### src/rtl/matrix_seq_pkg.sv
// Shared definitions for the matrix multiply loop sequencer: FSM state
// encoding and default index width.
package matrix_seq_pkg;

  localparam int W_DEFAULT = 8;

  typedef enum logic [2:0] {
    ST_IDLE  = 3'd0,
    ST_CLR   = 3'd1,
    ST_MAC   = 3'd2,
    ST_STORE = 3'd3,
    ST_DONE  = 3'd4
  } state_e;

endpackage

### src/rtl/loop_counter.sv
// W-bit loop index with clear and increment; last flags idx == limit-1,
// computed modulo 2^W so a zero limit behaves as 2^W.
module loop_counter #(
  parameter int W = 8
) (
  input  logic         clk,
  input  logic         rst_n,
  input  logic         clr_i,
  input  logic         inc_i,
  input  logic [W-1:0] limit_i,
  output logic [W-1:0] idx_o,
  output logic         last_o
);

  localparam logic [W-1:0] ONE = {{(W-1){1'b0}}, 1'b1};

  logic [W-1:0] idx_q;

  // Index register: clear has priority over increment.
  always_ff @(posedge clk or negedge rst_n) begin
    if (!rst_n) begin
      idx_q <= {W{1'b0}};
    end else if (clr_i) begin
      idx_q <= {W{1'b0}};
    end else if (inc_i) begin
      idx_q <= idx_q + ONE;
    end else begin
      idx_q <= idx_q;
    end
  end

  assign idx_o  = idx_q;
  assign last_o = (idx_q == (limit_i - ONE));

endmodule

### src/rtl/matrix_loop_seq.sv
// Loop sequencer for an N x M x P matrix multiply (ROW, COL, CURR nests).
// Define MATRIX_LOOP_SEQ_ZERO_CHK_EN to reject zero dimensions with an err pulse.
module matrix_loop_seq
  import matrix_seq_pkg::*;
#(
  parameter int W = W_DEFAULT
) (
  input  logic         clk,
  input  logic         rst_n,
  input  logic         start,
  input  logic [W-1:0] n_dim,
  input  logic [W-1:0] m_dim,
  input  logic [W-1:0] p_dim,
  input  logic         mem_ready,
  output logic [W-1:0] row_out,
  output logic [W-1:0] col_out,
  output logic [W-1:0] curr_out,
  output logic         acc_clr,
  output logic         mac_en,
  output logic         sum_wr,
  output logic         busy,
  output logic         done,
  output logic         err
);

  state_e       state_q;
  logic [W-1:0] n_q, m_q, p_q;
  logic         row_clr, row_inc, row_last;
  logic         col_clr, col_inc, col_last;
  logic         curr_clr, curr_inc, curr_last;
  logic         dim_zero;
  logic         accept;

`ifdef MATRIX_LOOP_SEQ_ZERO_CHK_EN
  assign dim_zero = (n_dim == {W{1'b0}}) || (m_dim == {W{1'b0}}) || (p_dim == {W{1'b0}});
`else
  assign dim_zero = 1'b0;
`endif

  assign accept = (state_q == ST_IDLE) && start && !dim_zero;
  assign busy   = (state_q != ST_IDLE);

  // Strobes and counter controls decoded from state (and mem_ready in MAC).
  always_comb begin
    acc_clr  = 1'b0;
    mac_en   = 1'b0;
    sum_wr   = 1'b0;
    done     = 1'b0;
    row_clr  = 1'b0;
    row_inc  = 1'b0;
    col_clr  = 1'b0;
    col_inc  = 1'b0;
    curr_clr = 1'b0;
    curr_inc = 1'b0;
    case (state_q)
      ST_IDLE: begin
        if (accept) begin
          row_clr  = 1'b1;
          col_clr  = 1'b1;
          curr_clr = 1'b1;
        end else begin
          row_clr  = 1'b0;
        end
      end
      ST_CLR: begin
        acc_clr  = 1'b1;
        curr_clr = 1'b1;
      end
      ST_MAC: begin
        if (mem_ready) begin
          mac_en   = 1'b1;
          curr_inc = !curr_last;
        end else begin
          mac_en   = 1'b0;
        end
      end
      ST_STORE: begin
        sum_wr = 1'b1;
        // curr is zeroed only when another element follows, so the final
        // indices survive into DONE and IDLE.
        if (!col_last) begin
          col_inc  = 1'b1;
          curr_clr = 1'b1;
        end else begin
          col_clr = 1'b1;
          if (!row_last) begin
            row_inc  = 1'b1;
            curr_clr = 1'b1;
          end else begin
            row_inc  = 1'b0;
          end
        end
      end
      ST_DONE: begin
        done = 1'b1;
      end
      default: begin
        done = 1'b0;
      end
    endcase
  end

  // Sequencer FSM and dimension capture on start accept.
  always_ff @(posedge clk or negedge rst_n) begin
    if (!rst_n) begin
      state_q <= ST_IDLE;
      n_q     <= {W{1'b0}};
      m_q     <= {W{1'b0}};
      p_q     <= {W{1'b0}};
    end else begin
      case (state_q)
        ST_IDLE: begin
          if (accept) begin
            state_q <= ST_CLR;
            n_q     <= n_dim;
            m_q     <= m_dim;
            p_q     <= p_dim;
          end else begin
            state_q <= ST_IDLE;
          end
        end
        ST_CLR:   state_q <= ST_MAC;
        ST_MAC: begin
          if (mem_ready && curr_last) begin
            state_q <= ST_STORE;
          end else begin
            state_q <= ST_MAC;
          end
        end
        ST_STORE: begin
          if (col_last && row_last) begin
            state_q <= ST_DONE;
          end else begin
            state_q <= ST_CLR;
          end
        end
        ST_DONE:  state_q <= ST_IDLE;
        default:  state_q <= ST_IDLE;
      endcase
    end
  end

`ifdef MATRIX_LOOP_SEQ_ZERO_CHK_EN
  logic err_q;

  // A rejected start leaves the FSM in IDLE and raises err for one cycle.
  always_ff @(posedge clk or negedge rst_n) begin
    if (!rst_n) begin
      err_q <= 1'b0;
    end else begin
      err_q <= (state_q == ST_IDLE) && start && dim_zero;
    end
  end

  assign err = err_q;
`else
  assign err = 1'b0;
`endif

  loop_counter #(.W(W)) u_row (
    .clk    (clk),
    .rst_n  (rst_n),
    .clr_i  (row_clr),
    .inc_i  (row_inc),
    .limit_i(n_q),
    .idx_o  (row_out),
    .last_o (row_last)
  );

  loop_counter #(.W(W)) u_col (
    .clk    (clk),
    .rst_n  (rst_n),
    .clr_i  (col_clr),
    .inc_i  (col_inc),
    .limit_i(p_q),
    .idx_o  (col_out),
    .last_o (col_last)
  );

  loop_counter #(.W(W)) u_curr (
    .clk    (clk),
    .rst_n  (rst_n),
    .clr_i  (curr_clr),
    .inc_i  (curr_inc),
    .limit_i(m_q),
    .idx_o  (curr_out),
    .last_o (curr_last)
  );

endmodule

### config.mk
export PLATFORM = asap7
export DESIGN_NAME = matrix_loop_seq
export DESIGN_NICKNAME = d
export VERILOG_FILES = /design/src/rtl/matrix_seq_pkg.sv /design/src/rtl/loop_counter.sv /design/src/rtl/matrix_loop_seq.sv
export SDC_FILE = /design/constraint.sdc
export NUM_CORES = 1
export LEC_CHECK = 0
export ABC_AREA = 0
export BUFFER_PORTS_ARGS = -buffer_cell BUFx2_ASAP7_75t_R
export CELL_PAD_IN_SITES_DETAIL_PLACEMENT = 2
export CELL_PAD_IN_SITES_GLOBAL_PLACEMENT = 2
export CORE_MARGIN = 2
export CORE_UTILIZATION = 38
export CORNER = WC
export CTS_CLUSTER_DIAMETER = 40
export DETAILED_ROUTE_END_ITERATION = 8
export PLACE_DENSITY = 0.81
export SLEW_MARGIN = 10
export SYNTH_ARGS = -nofsm -noshare
export SYNTH_HDL_FRONTEND = slang
export SYNTH_SLANG_ARGS = --single-unit
### constraint.sdc
# times in ps, capacitances in fF
create_clock -name clk -period 722 [get_ports clk]
set_input_delay 72.2 -clock clk [delete_from_list [all_inputs] [get_ports clk]]
set_output_delay 72.2 -clock clk [all_outputs]
set_load 1 [all_outputs]
**Word level (Yosys, flattened, before mapping)**

Index checks and enable logic that the tools add are counted.

- Word-level logic and storage cells: 58
- Bits of input ports: 28
- Register bits after elaboration: 51

- Reductions and logical operators: 10
- Multiplexer cells: 28
- Eq/ne operators: 7
- $add $sub $neg: 6

Operators with widths:

| kind | count |
|---|---|
| 8-bit two-way mux | 6 |
| 8-bit by 1-bit adder with 8-bit output, second input constant | 3 |
| 8-bit == test | 3 |
| 8-bit by 1-bit subtractor with 8-bit output, second input constant | 3 |
| 1-bit two-way mux | 18 |
| 3-bit case mux with 4 select lines | 1 |
| 3-bit by 2-bit == test with 1-bit output, second input constant | 2 |
| 2-bit nonzero test | 3 |
| 3-bit by 1-bit == test with 1-bit output, second input constant | 1 |
| 3-bit == test, second input constant | 1 |
| 1-bit logical AND | 3 |
| 3-bit zero test | 1 |
| 3-bit two-way mux | 1 |
| 1-bit case mux with 3 select lines | 1 |
| 3-bit nonzero test | 1 |
| 1-bit case mux with 2 select lines | 1 |
| 2-bit AND reduction | 1 |
| 1-bit zero test | 1 |

**Logic depth before layout (Yosys ltp)**

- Depth in word-level cells: 7
- Mapped depth: 10
- Depth with buffers taken out: 7

**Modules after synthesis**

Synthesis repeated with hierarchy kept, for this count alone.

- Cells, all modules: 358
- Area total of the unflattened synthesis: 49.047 µm²

By module, submodules not included:

| module | instances | area an instance (µm²) | cells an instance |
|---|---|---|---|
| loop_counter | 3 | 9.885 | 75 |
| matrix_loop_seq | 1 | 19.391 | 133 |

**Least setup slack after synthesis**

OpenSTA, ideal clock, no wires.

- Path type: register to register
- Start: reg n_q[1]
- End: reg u_curr.idx_q[1], in the netlist u_curr.idx_o[1]
- Slack: 178.3 ps
- Clock period less this slack: 543.7 ps
- Stages on the path, launching flop included: 9
- Setup time: 32.4 ps
- Data required time: 689.6 ps
- Arrival time: 511.3 ps
- Cell sequence: DFFASRHQNx1 > AND4x1 > XNOR2x2 > OR3x1 > AOI211x1 > AND4x2 > OA211x2 > OA211x2 > BUFx6f

- Longest elaborated chain between the ends: 6
- Elaborated cells on any way between the ends: 7
- Classes of those cells: 1 x add/sub; 1 x eq/ne; 4 x mux; 1 x reduce/logical

RTL lines:

| item | RTL line | RTL |
|---|---|---|
| start, declared | matrix_loop_seq.sv:27 | `logic [W-1:0] n_q, m_q, p_q;` |
| start signal, assigned | matrix_loop_seq.sv:107 | `n_q <= {W{1'b0}};` |
| start signal, assigned | matrix_loop_seq.sv:115 | `n_q <= n_dim;` |
| 8-bit by 1-bit subtractor with 8-bit output (*) | loop_counter.sv:33 | `assign last_o = (idx_q == (limit_i - ONE));` |
| 8-bit == test (*) | loop_counter.sv:33 |  |
| 1-bit two-way mux (*) | matrix_loop_seq.sv:86 | `if (!row_last) begin` |
| 1-bit two-way mux (*) | matrix_loop_seq.sv:81 | `if (!col_last) begin` |
| 1-bit case mux with 3 select lines (*) | matrix_loop_seq.sv:55 | `case (state_q)` |
| 8-bit two-way mux / 2-bit nonzero test (equally long branches) | n/a |  |
| end signal, assigned | loop_counter.sv:22 | `idx_q <= {W{1'b0}};` |
| end signal, assigned | loop_counter.sv:24 | `idx_q <= {W{1'b0}};` |
| end signal, assigned | loop_counter.sv:26 | `idx_q <= idx_q + ONE;` |
| end, declared | loop_counter.sv:17 | `logic [W-1:0] idx_q;` |

Mark *: on every way between the ends. The rest lies on a longest branch, timed or not.
A chain may end at the register's enable or synchronous reset.

**Worst setup path after layout**

- Start: reg m_q[2]
- End: reg u_curr.idx_q[0], in the netlist u_curr.idx_o[0]

- Longest elaborated chain between the ends: 6

RTL lines:

| item | RTL line | RTL |
|---|---|---|
| start, declared | matrix_loop_seq.sv:27 |  |
| start signal, assigned | matrix_loop_seq.sv:108 | `m_q <= {W{1'b0}};` |
| start signal, assigned | matrix_loop_seq.sv:116 | `m_q <= m_dim;` |
| 8-bit by 1-bit subtractor with 8-bit output | loop_counter.sv:33 |  |
| 8-bit == test | loop_counter.sv:33 |  |
| 1-bit zero test | matrix_loop_seq.sv:72 | `curr_inc = !curr_last;` |
| 1-bit two-way mux | matrix_loop_seq.sv:70 | `if (mem_ready) begin` |
| 1-bit two-way mux | matrix_loop_seq.sv:55 |  |
| 2-bit nonzero test (no line) | n/a |  |
| end signal, assigned | loop_counter.sv:24 |  |
| end signal, assigned | loop_counter.sv:26 |  |
| end signal, assigned | loop_counter.sv:28 | `idx_q <= idx_q;` |

Every way passes these cells.

==> impl_results.md <==
* Clk buf depth at 2
* CP delay by family, top: simple AND/OR/NAND/NOR gates
* Worst path bufs/invs at 0
* Routability cong. at 0.546
* Crit-path slowest cell: DFFASRHQNx1
* CTS root buffer: BUFx4
* Post-DP HPWL at 874 um
* Setup violators final at 0
* Vias in the first global route at 3,298
* Crit path arrival time at 628 ps
* Post-CTS sizing at 0
* ANT nets after route at 0
* Hold Fails Final Rpt at 1
* Wirelength per Cell at 2.10 um
* HP Class: in2async
* Slew HR at 24.1%
* Most frequent cells in the layout: BUFx2, DFFASRHQNx1, TIEHIx1, INVx1, AO21x1
* Most used DFF post-synth: DFFASRHQNx1
* Starting Density at 39.8%
* Clk sink count at 51
* Critical Path Sink Type: flip-flop
* Setup TNS at 0 ps
* Port-buffer cells at 56
* Simple-gate share of the synthesized area at 25.4%
* Post-synthesis compound-gate area fraction at 14.9%
* Post-synth top area cell: DFFASRHQNx1
* # Post-CTS Setup Buffers at 0
* Hold slack at -0.0163 ps
* Failing checks: negative hold slack
* GRT Overall Usage at 5.77%
* Row count at 40
* Crit path largest cell delay at 119 ps
* Largest net degree at the start of global routing at 37
* Worst-path cell chain: AND5x1 -> AND3x1 -> XNOR2x2 -> OA21x2 -> AO21x1 -> XNOR2x2 -> AND2x2
* Distinct cells, synth at 37
* Mapped Area at 47.8 sq um
* Clock Latency Late Sink at 88 ps
* CTS tree: built
* DRC violation count after routing at 0
* Worst-path fanout max at 15
* # fillers at 794
* Pwr dens at 5450 nW/um^2
* Cts bufs inserted at 5
* Data required time of the worst path at 782 ps
* CP dominant cell by count: XNOR2x2
* Synth-to-Final Area Change at 16.3%
* Die Ht at 15.2 um
* Die X at 15.2 um
* Status: complete, but fails checks
* Max VDD drop at 2.18 mV
* Final min period at 568 ps
* Largest family of logic cells by synthesized area: simple AND/OR/NAND/NOR gates
* Post-synthesis xor/xnor area fraction at 11.5%
* I/O pins at 58
* Clock transition at path regs at 46 ps
* Fmax at 1.76 GHz
* #FFs+latches synth at 51
* H-tree levels at 2
* Die area at 231 sq um
* Adder-cell area share of the yosys netlist at 0%
* Final Skew at 6.87 ps
* Synth top area share at 40.5%
* Share of layout cells above drive strength 1 at 30.5%
* Total wire length at 1.09 mm
* Seq/Total Area, Yosys at 40.5%
* Post-Syn Instances at 344
* RSZ-0062 raised after global routing: false
* First-pass GRT wire length at 1.71 mm
* Worst slew pin tran at 243 ps
* Total power at 303 uW
* LEAKAGE at 0.549 uW
* Final #Nets at 467
* Mean post-synth cell area at 0.139 sq um
* DRT Pass-1 Iters at 2
* Max_cap viols at 0
* Max Slew Vio Count at 0
* Via count at 3,335
* Cts hold-fix bufs at 0
* Ys async rst share at 100%
* Core area at 120 sq um
* Yosys warns at 1
* Vias/cell at 6.41
* Ant. Diodes at 0
* GR Overflow Total at 0
* Top post-synthesis cells by area: DFFASRHQNx1, AO21x1, AND3x1, XNOR2x2, XOR2x2
* Most common cell after layout, fill and taps aside: BUFx2
* Iteration-0 DRC Markers at 46
* Crit Path Category: reg2reg
* Startpoint Class: flip-flop
* Final Cycle Share at 78.7%
-- through the flow --
stage	setup slack (ps)	instance area (sq um)	cells	utilization (%)
after floorplan	178	50.0	394	-
after global placement	175	54.7	512	45.5
after detailed placement	161	54.7	512	45.5
after CTS	151	55.6	520	46.3
after global routing	136	55.6	520	46.3
final	154	55.6	520	46.3
-- cell usage after synthesis (5+ instances only) --
cell type and n:
OR4x1 6, BUFx2 12, OR3x1 18, AND3x1 36, NAND2x1 10, OA21x2 5
AND5x1 7, XNOR2x2 19, AND2x2 11, DFFASRHQNx1 51, OA211x2 7, AO21x1 38
XOR2x2 12, OAI21x1 8, INVx1 39, NOR2x1 21
-- layout make-up --
type	instances	area, sq um	area share (%)
repair buffers	58	4.23	7.61
tie cells	52	2.27	4.09
clock inverters	2	0.175	0.315
flip-flops and latches	51	19.3	34.8
multi-input cells	231	24.8	44.5
well taps	80	2.33	4.20
clock buffers	6	0.714	1.29
inverters	40	1.76	3.17
-- logic make-up after synthesis --
group,count (synthesis)
simple gates,128
compound gates,69
flops,51
xor+xnor,34
other cells,2
buf+inv,60
-- power by group --
part | internal (uW) | switching (uW) | total, uW
Clock | 15.5 | 22.2 | 37.8
Sequential | 79.4 | 27.1 | 107
Combinational | 86.5 | 71.4 | 158
-- final timing paths --
check,startpoint,to,slack [ps],cells past startpoint
max,m_q[2],u_curr.idx_o[0],154,7
min,rst_n,u_curr.idx_o[6],-0.02,1
max reg2reg,m_q[2],u_curr.idx_o[0],154,7
min reg2reg,u_row.idx_o[5],u_row.idx_o[5],105,1
max in group asynchronous,rst_n,u_row.idx_o[0],538,2
min in group clk,n_dim[7],n_q[7],6,2
-- layer usage --
metal	global-route usage, %	up-vias	wire length [um]
M1	-	1297	-
M2	12.2	1895	435
M3	11.7	112	532
M4	2.77	31	92
M5	1.48	0	32
M6	0	0	0
M7	0	-	0
-- sequential cells by signal (all words and copies together) (netlist names) --
name          count
state_q           3
u_col.idx_o       8
p_q               8
u_row.idx_o       8
m_q               8
n_q               8
u_curr.idx_o      8
-- worst reg2reg max path: stages, from the launching register on --
cell and delay, ps:
DFFASRHQNx1 119, AND5x1 88, AND3x1 47, XNOR2x2 36, OA21x2 35, AO21x1 111
XNOR2x2 75, AND2x2 31
(Power assumes the default switching activity.)
